===== src/rtl/keccak_gather.sv =====
// -----------------------------------------------------------------------------
// keccak_gather
//
// Collects 32-bit words from the CPU custom-instruction port into a 512-bit
// message block (16 words) and hands complete blocks to keccak_ctrl through a
// valid/ready handshake.
//
// Ports:
//   clk        in   1    single clock, rising edge
//   reset      in   1    asynchronous, active-low; clears all state
//   en         in   1    write strobe from the custom instruction
//   num        in   6    immediate: [3:0] word index, [4] last word, [5] clear
//   in32       in   32   write data
//   out512     out  512  block toward keccak_ctrl (word i at [32i+31:32i])
//   out_valid  out  1    out512 holds a complete block
//   out_last   out  1    block is the final block of the message
//   out_ready  in   1    keccak_ctrl accepts the block
//   stall      out  1    collector not accepting writes; CPU holds instruction
//
// Build option:
//   KECCAK_GATHER_PAD_EN  when defined, a write carrying num[4] closes the
//                         message with Keccak pad10*1 at word granularity.
//                         If the final word lands in word 15 with no room left,
//                         an extra pad-only block (PAD state) follows.
// -----------------------------------------------------------------------------
module keccak_gather (
    input  logic         clk,
    input  logic         reset,
    input  logic         en,
    input  logic [5:0]   num,
    input  logic [31:0]  in32,
    output logic [511:0] out512,
    output logic         out_valid,
    output logic         out_last,
    input  logic         out_ready,
    output logic         stall
);

`ifdef KECCAK_GATHER_PAD_EN
    typedef enum logic [1:0] {
        ST_FILL = 2'd0,
        ST_SEND = 2'd1,
        ST_PAD  = 2'd2
    } state_e;

    // Pad-only block: first pad bit in word 0, closing bit in word 15.
    localparam logic [511:0] PAD_BLOCK = {32'h8000_0000, 448'd0, 32'h0000_0001};
`else
    typedef enum logic [1:0] {
        ST_FILL = 2'd0,
        ST_SEND = 2'd1
    } state_e;
`endif

    state_e         state_q, state_d;
    logic [511:0]   buf_q, buf_d;
    logic [15:0]    mask_q, mask_d;
    logic           pad_pending_q, pad_pending_d;
    logic           out_last_q, out_last_d;
    logic           out_valid_q, out_valid_d;
    logic           stall_q, stall_d;

    logic [3:0]     idx_s;
    logic [15:0]    mask_post_s;
    logic           complete_s;
`ifdef KECCAK_GATHER_PAD_EN
    logic [4:0]     pad_pos_s;

    // One past the highest written word: where the first pad bit goes.
    function automatic logic [4:0] next_free_word(input logic [15:0] m);
        logic [4:0] k;
        k = 5'd0;
        for (int i = 0; i < 16; i++) begin
            if (m[i]) begin
                k = 5'(i + 1);
            end else begin
                k = k;
            end
        end
        return k;
    endfunction
`endif

    // Next-state, buffer update and output decode.
    always_comb begin
        state_d       = state_q;
        buf_d         = buf_q;
        mask_d        = mask_q;
        pad_pending_d = pad_pending_q;
        out_last_d    = out_last_q;

        idx_s       = num[3:0];
        mask_post_s = mask_q | (16'd1 << idx_s);
        complete_s  = (mask_post_s == 16'hFFFF) || num[4];
`ifdef KECCAK_GATHER_PAD_EN
        pad_pos_s   = next_free_word(mask_post_s);
`endif

        case (state_q)
            ST_FILL: begin
                if (en) begin
                    if (num[5]) begin
                        // Clear takes priority; the accompanying data is dropped.
                        buf_d  = 512'd0;
                        mask_d = 16'd0;
                    end else begin
                        buf_d[{idx_s, 5'd0} +: 32] = in32;
                        mask_d = mask_post_s;
                        if (complete_s) begin
                            state_d    = ST_SEND;
                            out_last_d = num[4];
`ifdef KECCAK_GATHER_PAD_EN
                            if (num[4]) begin
                                if (pad_pos_s == 5'd16) begin
                                    // Block full: send as-is, pad block follows.
                                    out_last_d    = 1'b0;
                                    pad_pending_d = 1'b1;
                                end else if (pad_pos_s == 5'd15) begin
                                    buf_d[511:480] = buf_d[511:480] | 32'h8000_0001;
                                end else begin
                                    buf_d[{pad_pos_s[3:0], 5'd0} +: 32] =
                                        buf_d[{pad_pos_s[3:0], 5'd0} +: 32] | 32'h0000_0001;
                                    buf_d[511:480] = buf_d[511:480] | 32'h8000_0000;
                                end
                            end else begin
                                pad_pending_d = 1'b0;
                            end
`endif
                        end else begin
                            state_d = ST_FILL;
                        end
                    end
                end else begin
                    state_d = ST_FILL;
                end
            end

            ST_SEND: begin
                if (out_ready) begin
                    buf_d      = 512'd0;
                    mask_d     = 16'd0;
                    out_last_d = 1'b0;
`ifdef KECCAK_GATHER_PAD_EN
                    if (pad_pending_q) begin
                        // Pad block is loaded in the handshake edge so
                        // out_valid stays high without a gap.
                        state_d       = ST_PAD;
                        buf_d         = PAD_BLOCK;
                        out_last_d    = 1'b1;
                        pad_pending_d = 1'b0;
                    end else begin
                        state_d = ST_FILL;
                    end
`else
                    state_d = ST_FILL;
`endif
                end else begin
                    state_d = ST_SEND;
                end
            end

`ifdef KECCAK_GATHER_PAD_EN
            ST_PAD: begin
                if (out_ready) begin
                    buf_d      = 512'd0;
                    out_last_d = 1'b0;
                    state_d    = ST_FILL;
                end else begin
                    state_d = ST_PAD;
                end
            end
`endif

            default: begin
                state_d       = ST_FILL;
                buf_d         = 512'd0;
                mask_d        = 16'd0;
                pad_pending_d = 1'b0;
                out_last_d    = 1'b0;
            end
        endcase

        out_valid_d = (state_d != ST_FILL);
        stall_d     = (state_d != ST_FILL);
    end

    // State and output registers.
    always_ff @(posedge clk or negedge reset) begin
        if (!reset) begin
            state_q       <= ST_FILL;
            buf_q         <= 512'd0;
            mask_q        <= 16'd0;
            pad_pending_q <= 1'b0;
            out_last_q    <= 1'b0;
            out_valid_q   <= 1'b0;
            stall_q       <= 1'b0;
        end else begin
            state_q       <= state_d;
            buf_q         <= buf_d;
            mask_q        <= mask_d;
            pad_pending_q <= pad_pending_d;
            out_last_q    <= out_last_d;
            out_valid_q   <= out_valid_d;
            stall_q       <= stall_d;
        end
    end

    assign out512    = buf_q;
    assign out_valid = out_valid_q;
    assign out_last  = out_last_q;
    assign stall     = stall_q;

endmodule


===== config.mk =====
export PLATFORM = ihp-sg13g2
export DESIGN_NAME = keccak_gather
export DESIGN_NICKNAME = d
export VERILOG_FILES = /design/src/rtl/keccak_gather.sv
export SDC_FILE = /design/constraint.sdc
export NUM_CORES = 1
export LEC_CHECK = 0
export BUFFER_PORTS_ARGS = -buffer_cell sg13g2_buf_2
export CORE_UTILIZATION = 45
export CTS_CLUSTER_DIAMETER = 60
export DETAILED_ROUTE_END_ITERATION = 12
export GPL_TIMING_DRIVEN = 0
export PLACE_DENSITY = 0.83
export SLEW_MARGIN = 20
export SYNTH_ARGS = -nofsm -noshare
export SYNTH_HDL_FRONTEND = slang
export SYNTH_SLANG_ARGS = --single-unit

===== constraint.sdc =====
create_clock -name clk -period 1.3 [get_ports clk]
set_input_delay 0.13 -clock clk [delete_from_list [all_inputs] [get_ports clk]]
set_output_delay 0.13 -clock clk [all_outputs]
set_load 0.01 [all_outputs]

==> results of run 1 <==
-- worst min-delay path, stage by stage --
cell and delay (ns):
buf_2 0.06, a22oi_1 0.07, o21ai_1 0.05
-- final timing paths --
| kind | startpoint | end | slack (ns) | depth (start not counted) |
|---|---|---|---|---|
| max | state_q[0] | out512[386] | 0.03 | 8 |
| max in group asynchronous | reset | out512[129] | 0.06 | 6 |
| min | num[4] | state_q[0] | 0.05 | 3 |
| max reg2reg | state_q[0] | out512[386] | 0.03 | 8 |
| min reg2reg | out512[49] | out512[49] | 0.28 | 2 |
| min in group asynchronous | reset | out512[214] | 0.50 | 3 |
-- repair_timing --
action                                  4_1_cts  5_1_grt
hold endpoints to repair                     66        1
gates resized for setup                     265      112
gates cloned                                  0        0
endpoints found under the setup margin      609      517
pin swaps                                    18       25
hold buffers                                 24        1
setup buffers                                44       14
-- state kept, by name, indices dropped and copies added (netlist names) --
signal / flops
out512: 512
mask_q: 16
out_last: 1
state_q: 1
-- cells by family after synthesis --
family | after synthesis | synth area share
simple gates | 524 | 0.105
flops | 530 | 0.674
mux | 3 | 0.00141
buf+inv | 308 | 0.0822
compound gates | 557 | 0.138
-- power by group through the flow --
stage          clock network, uW  registers, uW  logic [uW]
3_3_place_gp                   0          23200        1800
2_1_floorplan                  0          22900         757
6_report                   17200          22700        2780
4_1_cts                    17100          22700        2640
3_5_place_dp                   0          22900        2110
5_1_grt                    17800          22700        2950
-- metrics by stage --
step	power [uW]	instance area, um2	instances	setup slack [ns]
after global routing	43400	52900	2904	-0.0217
after CTS	42500	52300	2892	0.00209
final	42700	52900	2904	0.0250
after detailed placement	25000	45200	2709	-0.705
after floorplan	23700	38500	1922	0.164
after global placement	25000	43500	2474	-5.26
-- cell usage after synthesis (2+ instances only) --
| cell type | n |
|---|---|
| dfrbpq_1 | 530 |
| nand2_1 | 452 |
| o21ai_1 | 413 |
| inv_1 | 136 |
| a22oi_1 | 128 |
| buf_2 | 85 |
| buf_8 | 43 |
| buf_4 | 39 |
| and2_1 | 13 |
| a21oi_1 | 12 |
| nand2_2 | 10 |
| nor2_1 | 9 |
| nor2_2 | 6 |
| nand2b_1 | 5 |
| nor2b_1 | 5 |
| buf_1 | 4 |
| nor3_1 | 4 |
| mux2_1 | 3 |
| nand3_1 | 3 |
| nand3b_1 | 3 |
| a21o_1 | 2 |
| a221oi_1 | 2 |
| and3_1 | 2 |
| and4_1 | 2 |
| nand2b_2 | 2 |
| nor2b_2 | 2 |
| nor4_2 | 2 |
| or2_1 | 2 |
-- final cells by class --
class	count	area, um2
Inverter	136	740
Multi-Input combinational cell	1084	9550
Clock inverter	13	92.5
Buffer	167	3000
Timing Repair Buffer	866	8820
Clock buffer	108	4770
Fill cell	3803	32000
Sequential cell	530	26000
-- routing by layer --
layer,up-vias,routed length (um)
Metal1,8760,-
Metal2,9895,63900
Metal3,1123,52500
Metal4,24,9940
Metal5,-,412
==> impl_results.md, run 1 <==
* Area contributors post-synth: dfrbpq_1 67%, o21ai_1 9.7%, nand2_1 8.5%, a22oi_1 3.6%, buf_8 2.6%
* Metal3 usage in global routing at 0.222
* DIE AREA at 0.107 mm2
* Hold slack at 0.0465 ns
* Initial antenna violation count at 0
* Max VDD drop at 13900 uV
* DRC at 0
* Clock network power share at 0.403
* DR iter-0 viols at 1709
* Setup TNS at 0 ns
* Critical path arrival at 1.48 ns
* DRT antenna net count at 0
* Synth-to-Final Area Change at 37.5%
* Initial core utilization at 0.453
* Diodes inserted at 0
* # H-tree levels at 4
* Worst Path Buf+Inv at 5
* Worst setup SP type: register
* Failing checks: fanout limit
* Tapcells at 0
* Pwr Density at 807 mW/mm2
* Syn Area/Cell at 20.0 um2
* Cell-internal power at 35500 uW
* Cell family with most CP delay: buffers and inverters
* Worst-path clk slew at 0.02 ns
* Hold crit path type: in2reg
* Worst-skew pair later-pin latency at 0.33 ns
* Clk_skew at 0.00703 ns
* Drt via density at 6.82
* Seq/Total Area, Yosys at 0.674
* Fin crit period at 1.27 ns
* Ys flop type: dfrbpq_1
* Core Box Area at 0.0849 mm2
* Gate power share at 0.065
* CTS buffer count at 92
* First-pass GRT wire length at 175000 um
* Number of global-route vias before repair at 19041
* Num ports at 557
* Clk sinks at 530
* Netlist cell types at 31
* Max-fanout violation count at 1
* Switch Pwr at 7240 uW
* Fin util at 0.623
* Vias at 19802
* Metal4 Usage GRT at 0.0160
* Final hold vios at 0
* CTS tree: done
* Metal2 Track Usage GR at 0.370
* Aggregate routed wire length at 127000 um
* Slowest-stage cell, CP: dfrbpq_2
* Worst path cell trace: mux2_2, buf_8, o21ai_1, buf_4, buf_8, buf_4, a22oi_1, inv_1
* Die Ht at 328 um
* CP Capture Type: register
* Syn Nets at 1964
* Post-Syn Area at 0.0385 mm2
* Share of cells above drive strength 1 at 0.365
* GRT Util Overall at 0.148
* Register bit count reported by yosys at 530
* Largest incremental delay on the critical path at 0.22 ns
* RSZ-0062 raised after global routing: true
* Cell taking the most area after synthesis: dfrbpq_1
* Fin nets at 2919
* Row count at 77
* Synth Warn # at 1
* Gate Count Post-Synth at 1922
* CP max FO at 8
* Gpl congestion at 0.602
* GR peak layer: Metal2
* Headroom to the max-slew limit at 0.860
* Most common cell after layout, fill and taps aside: buf_2
* Pin count of the biggest net entering global routing at 17
* Final Max Tran Viols at 0
* Tcrit/Tclk final at 0.981
* Total gr overflow at 0
* Setup violators final at 0
* Port bufs at 552
* DP HPWL at 96900 um
* Maxcap violations at 0
* Sequential share of power at 0.532
* Die X at 328 um
* Synth top area share at 0.674
* Clock buffer depth at 3
* Status: complete, but fails checks
* Switching Fraction at 0.169
* Most frequent cells in the layout: 673 x buf_2, 529 x dfrbpq_1, 413 x o21ai_1
* Crit Path Class: reg2reg
* Routed wire length per instance at 43.7 um
* Tightest Pin Transition at 0.350 ns
* CTS root buffer: buf_16
* Leakage at 2.54 uW
* 1st-pass router iterations at 5
* Critical Path RT at 1.50 ns
* Top achievable clock speed at 0.784 GHz
Power figures use the tool's default switching activity.
==> run 2, diff against run 1 <==
--- a/config.mk
+++ b/config.mk
@@ -5,12 +5,12 @@
 export SDC_FILE = /design/constraint.sdc
 export NUM_CORES = 1
 export LEC_CHECK = 0
-export BUFFER_PORTS_ARGS = -buffer_cell sg13g2_buf_2
 export CORE_UTILIZATION = 45
 export CTS_CLUSTER_DIAMETER = 60
 export DETAILED_ROUTE_END_ITERATION = 12
+export DONT_BUFFER_PORTS = 1
 export GPL_TIMING_DRIVEN = 0
-export PLACE_DENSITY = 0.83
+export PLACE_DENSITY = 0.75
 export SLEW_MARGIN = 20
 export SYNTH_ARGS = -nofsm -noshare
 export SYNTH_HDL_FRONTEND = slang
==> impl_results.md, run 2 (synthesis results as in run 1) <==
* Die Ht at 328 um (unchanged)
* Fin crit period at 1.48 ns (+0.201 ns)
* DP HPWL at 87900 um (-9.3%)
* Headroom to the max-slew limit at 0.779 (-0.0819)
* Tcrit/Tclk final at 1.14 (+0.155)
* Crit Path Class: reg2reg
* # H-tree levels at 4 (unchanged)
* DRT antenna net count at 0 (unchanged)
* Setup violators final at 484 (+484)
* Most frequent cells in the layout: 529 x dfrbpq_1, 413 x o21ai_1, 308 x nand2_2
* Tightest Pin Transition at 0.555 ns (+0.205 ns)
* Port bufs at 0 (-100%)
* Core Box Area at 0.0849 mm2 (unchanged)
* Num ports at 557 (unchanged)
* CTS buffer count at 91 (-1.1%)
* Synth-to-Final Area Change at 40.1%
* Post-route insts no fill at 2375 (-18%)
* Most common cell after layout, fill and taps aside: dfrbpq_1
* Final hold vios at 18 (+18)
* Initial core utilization at 0.453 (unchanged)
* Critical path arrival at 1.68 ns (+0.20 ns)
* Critical Path RT at 1.50 ns (about the same)
* Setup TNS at -32.73 ns (-32.73 ns)
* Total gr overflow at 0 (unchanged)
* Vias at 17697 (-11%)
* 1st-pass router iterations at 5 (unchanged)
* Aggregate routed wire length at 125000 um (-1.6%)
* Max-fanout violation count at 3 (+2)
* Max FFs per register at 512 (unchanged)
* Die X at 328 um (unchanged)
* Pwr Density at 808 mW/mm2 (+0.14%)
* Worst-path clk slew at 0.02 ns (about the same)
* Fin nets at 2392 (-18%)
* Final setup margin at -0.176 ns (-0.201 ns)
* Number of global-route vias before repair at 16851 (-12%)
* Drt via density at 7.45 (+9.3%)
* Clk_skew at 0.0270 ns (+0.0200 ns)
* Final Max Tran Viols at 0 (unchanged)
* Top achievable clock speed at 0.677 GHz (-14%)
* First-pass GRT wire length at 164000 um (-6.1%)
* Cells after DPL at 2061 (-24%)
* Tapcells at 0 (unchanged)
* Failing checks: hold timing, fanout limit, setup timing
* Clk sinks at 530 (unchanged)
* Hold crit path type: in2async
* WL Metal4 at 8370 um (-16%)
* Diodes inserted at 0 (unchanged)
* CP Capture Type: register
* Max VDD drop at 11700 uV (-16%)
* Worst setup SP type: register
* Clock buffer depth at 3 (unchanged)
* DP Area at 0.0395 mm2 (-13%)
* GRT Util Overall at 0.142 (-0.00655)
* DRC at 0 (unchanged)
* Initial antenna violation count at 0 (unchanged)
* Metal2 WL at 62100 um (-2.9%)
* CTS tree: done
* Cell area after layout at 0.0539 mm2 (+1.9%)
* Worst-skew pair later-pin latency at 0.35 ns (+0.02 ns)
* RSZ-0062 raised after global routing: true
* Gpl congestion at 0.608 (+1.1%)
* CP max FO at 8 (unchanged)
* Detail Route Metal3 WL at 54100 um (+3.0%)
* Maxcap violations at 0 (unchanged)
* CTS root buffer: buf_16
* DIE AREA at 0.107 mm2 (unchanged)
* DR iter-0 viols at 1597 (-6.6%)
* Row count at 77 (unchanged)
* Share of cells above drive strength 1 at 0.352 (-0.0127)
* Routed wire length per instance at 52.5 um (+20%)
* Hold slack at -0.0703 ns (-0.117 ns)
* Status: complete, but fails checks
* Pin count of the biggest net entering global routing at 531 (+514)
* Leakage at 2.58 uW (+1.4%)
-- run 2: final timing paths --
check / from / endpoint / slack [ns] / depth (start not counted)
hold reg to reg: mask_q[11] / mask_q[11] / 0.31 / 2
max in group asynchronous: reset / out512[137] / 0.60 / 1
min in group clk: num[2] / out512[64] / 0.15 / 5
setup reg to reg: state_q[0] / out512[319] / -0.18 / 12
setup / recovery: state_q[0] / out512[319] / -0.18 / 12
hold / removal: reset / out512[265] / -0.07 / 0
-- run 2: routing by layer --
metal / vias to the layer above / global-route usage / part of all wire
Metal1: 7731 / - / -
Metal2: 9013 / 0.342 / 0.50
Metal3: 933 / 0.225 / 0.43
Metal4: 20 / 0.0122 / 0.067
Metal5: - / 0.000160 / 0.0016
-- run 2: final cells by class --
class | count | area, um2
fillers | 3556 | 31000
flip-flops and latches | 530 | 26000
multi-input cells | 1084 | 10500
repair buffers | 352 | 8090
clock buffers | 106 | 4760
plain buffers | 155 | 3780
inverters | 136 | 740
clock inverters | 12 | 78.0
-- run 2: through the flow --
| stage | total power, uW | setup WS, ns | utilization |
|---|---|---|---|
| 6_report | 43600 | -0.176 | 0.635 |
| 2_1_floorplan | 23700 | 0.164 | - |
| 3_3_place_gp | 24200 | -0.0920 | 0.453 |
| 3_5_place_dp | 24400 | -0.749 | 0.465 |
| 5_1_grt | 44300 | -0.275 | 0.635 |
| 4_1_cts | 42700 | -0.0922 | 0.601 |
-- run 2: what timing repair did --
item,4_1_cts,5_1_grt
endpoints found under the setup margin,529,755
pin swaps,69,39
cloned,0,1
setup buffers,103,80
gates resized for setup,681,312
endpoints found under the hold margin,194,1
hold buffers,34,1
-- run 2: power breakdown --
| group | total, uW | switching [uW] | internal (uW) |
|---|---|---|---|
| Sequential | 22900 | 337 | 22600 |
| Combinational | 3380 | 1540 | 1840 |
| Clock | 17300 | 5530 | 11800 |
-- run 2: critical path, stage by stage (launching register included) --
cell      delay (ns)
dfrbpq_2        0.24
buf_16          0.10
nor2_2          0.09
nand2_2         0.09
buf_2           0.09
nor2_2          0.11
buf_1           0.11
nand2_2         0.06
buf_8           0.11
buf_8           0.08
buf_16          0.07
buf_16          0.07
o21ai_1         0.10
==> run 3, diff against run 2 <==
--- a/config.mk
+++ b/config.mk
@@ -5,12 +5,14 @@
 export SDC_FILE = /design/constraint.sdc
 export NUM_CORES = 1
 export LEC_CHECK = 0
+export CAP_MARGIN = 20
 export CORE_UTILIZATION = 45
 export CTS_CLUSTER_DIAMETER = 60
 export DETAILED_ROUTE_END_ITERATION = 12
 export DONT_BUFFER_PORTS = 1
 export GPL_TIMING_DRIVEN = 0
-export PLACE_DENSITY = 0.75
+export PLACE_DENSITY = 0.77
+export REMOVE_ABC_BUFFERS = 1
 export SLEW_MARGIN = 20
 export SYNTH_ARGS = -nofsm -noshare
 export SYNTH_HDL_FRONTEND = slang
==> constraint.sdc (replaced) <==
create_clock -name clk -period 1.2 [get_ports clk]
set_input_delay 0.12 -clock clk [delete_from_list [all_inputs] [get_ports clk]]
set_output_delay 0.12 -clock clk [all_outputs]
set_load 0.01 [all_outputs]
==> impl_results.md, run 3 (synthesis results as in run 1) <==
* CP Capture Type: register
* Fin nets at 2353 (-1.6%)
* Most common cell after layout, fill and taps aside: dfrbpq_1
* Reg2Reg Depth at 9 (-3)
* Fin util at 0.625 (-0.00995)
* Port bufs at 0 (unchanged)
* DRT antenna net count at 0 (unchanged)
* Post-route insts no fill at 2337 (-1.6%)
* Cells after DPL at 1991 (-3.4%)
* Clk_skew at 0.0351 ns (+0.00808 ns)
* Die X at 328 um (unchanged)
* Row count at 77 (unchanged)
* Critical path depth at 9 (-3)
* Max FFs per register at 512 (unchanged)
* R2R Setup Slk at -0.36 ns (-0.19 ns)
* CTS buffer count at 89 (-2.2%)
* Top achievable clock speed at 0.639 GHz (-5.6%)
* Worst setup SP type: register
* Num ports at 557 (unchanged)
* Die Ht at 328 um (unchanged)
* Total gr overflow at 0 (unchanged)
* Maxcap violations at 0 (unchanged)
* Setup violators final at 525 (+8.5%)
* Vias at 18610 (+5.2%)
* Largest incremental delay on the critical path at 0.28 ns (+0.04 ns)
* Worst Path Buf+Inv at 4 (-3)
* Tightest Pin Transition at 0.471 ns (-0.0840 ns)
* RSZ-0062 raised after global routing: true
* Critical Path RT at 1.35 ns (-0.15 ns)
* First-pass GRT wire length at 173000 um (+5.4%)
* CP max FO at 8 (unchanged)
* Worst-skew pair later-pin latency at 0.36 ns (about the same)
* Share of cells above drive strength 1 at 0.348 (-0.00408)
* Max VDD drop at 23600 uV (+100%)
* Aggregate routed wire length at 136000 um (+8.9%)
* Most frequent cells in the layout: 529 x dfrbpq_1, 413 x o21ai_1, 365 x nand2_2
* Tcrit/Tclk final at 1.30 (+0.168)
* Hold crit path type: in2async
* CTS tree: done
* Worst path cell trace: nor2_2, nand2_2, nor2_2, buf_1, nand2_2, buf_8, buf_16, buf_8, o21ai_1
* Number of global-route vias before repair at 16825 (-0.15%)
* Setup WS pre-CTS at -1.19 ns (-0.437 ns)
* Hold slack at -0.0590 ns (+0.0113 ns)
* Critical path arrival at 1.72 ns (+0.04 ns)
* CP startpoint: state_q[0]
* # H-tree levels at 4 (unchanged)
* Cell family with most CP delay: simple AND/OR/NAND/NOR gates
* Status: complete, but fails checks
* Max-fanout violation count at 4 (+1)
* R2R Path Start: state_q[0]
* 1st-pass router iterations at 5 (unchanged)
* Clk sinks at 530 (unchanged)
* Final hold vios at 16 (-2)
* Initial core utilization at 0.453 (unchanged)
* Clock buffer depth at 3 (unchanged)
* Synth-to-Final Area Change at 37.9%
* Drt via density at 7.96 (+6.9%)
* DRC at 0 (unchanged)
* Leakage at 2.63 uW (+2.2%)
* Pwr Density at 884 mW/mm2 (+9.4%)
* DIE AREA at 0.107 mm2 (unchanged)
* DP HPWL at 89800 um (+2.2%)
* Critical path endpoint: out512[176]
* Fin crit period at 1.56 ns (+0.0880 ns)
* Routed wire length per instance at 58.1 um (+11%)
* DR iter-0 viols at 2168 (+36%)
* Slowest-stage cell, CP: dfrbpq_2
* Initial antenna violation count at 4 (+4)
* Tapcells at 0 (unchanged)
* Pin count of the biggest net entering global routing at 531 (unchanged)
* Final setup margin at -0.364 ns (-0.188 ns)
* CTS root buffer: buf_16
* Final Max Tran Viols at 0 (unchanged)
* Headroom to the max-slew limit at 0.812 (+0.0335)
* Crit Path Class: reg2reg
* Failing checks: hold timing, fanout limit, setup timing
* Core Box Area at 0.0849 mm2 (unchanged)
* Worst-path clk slew at 0.03 ns (about the same)
* Gpl congestion at 0.587 (-3.5%)
* Reg2reg end: out512[176]
* GRT Util Overall at 0.152 (+0.00962)
[run 3: metal layers]
metal   track usage  vias up  routed length (um)
Metal1            -     7620                   -
Metal2        0.360     9420               63000
Metal3        0.232     1511               56600
Metal4       0.0280       59               15800
Metal5            0        -                 395
[run 3: worst min path at each step]
| stage | from | endpoint | depth (start not counted) |
|---|---|---|---|
| 2_1_floorplan | reset | mask_q[0] | 0 |
| 3_3_place_gp | in32[30] | out512[286] | 2 |
| 3_5_place_dp | in32[2] | out512[386] | 2 |
| 4_1_cts | in32[20] | out512[116] | 3 |
| 5_1_grt | in32[15] | out512[175] | 3 |
| 6_report | reset | out512[414] | 0 |
[run 3: cell type report]
type	count	area [um2]
repair buffers	470	10900
clock inverters	8	54.4
flip-flops and latches	530	26000
inverters	136	742
clock buffers	103	4670
fillers	3462	31800
diodes	6	32.7
multi-input cells	1084	10700
[run 3: per-stage QoR]
stage | total power (uW) | instance area (um2) | TNS [ns]
after global routing | 47600 | 53100 | -87.87
final | 46900 | 53100 | -88.65
after global placement | 26000 | 36100 | -749.62
after CTS | 45700 | 50100 | -27.54
after detailed placement | 26300 | 37800 | -388.01
after floorplan | 25400 | 36100 | -164.54
[run 3: worst reg2reg max path, stage by stage, from the launching register on]
cell      delay [ns]
dfrbpq_2        0.28
nor2_2          0.17
nand2_2         0.14
nor2_2          0.12
buf_1           0.11
nand2_2         0.10
buf_8           0.12
buf_16          0.09
buf_8           0.09
o21ai_1         0.19
[run 3: repair_timing]
action / in CTS / in global routing
hold buffers: 36 / 4
gates resized for setup: 781 / 352
endpoints found under the hold margin: 130 / 21
cloned: 0 / 1
setup buffers: 137 / 92
endpoints found under the setup margin: 529 / 732
pin swaps: 93 / 27
[run 3: where the power goes]
group / switching [uW] / internal (uW)
Sequential: 367 / 24400
Combinational: 1760 / 1940
Clock: 5920 / 12500
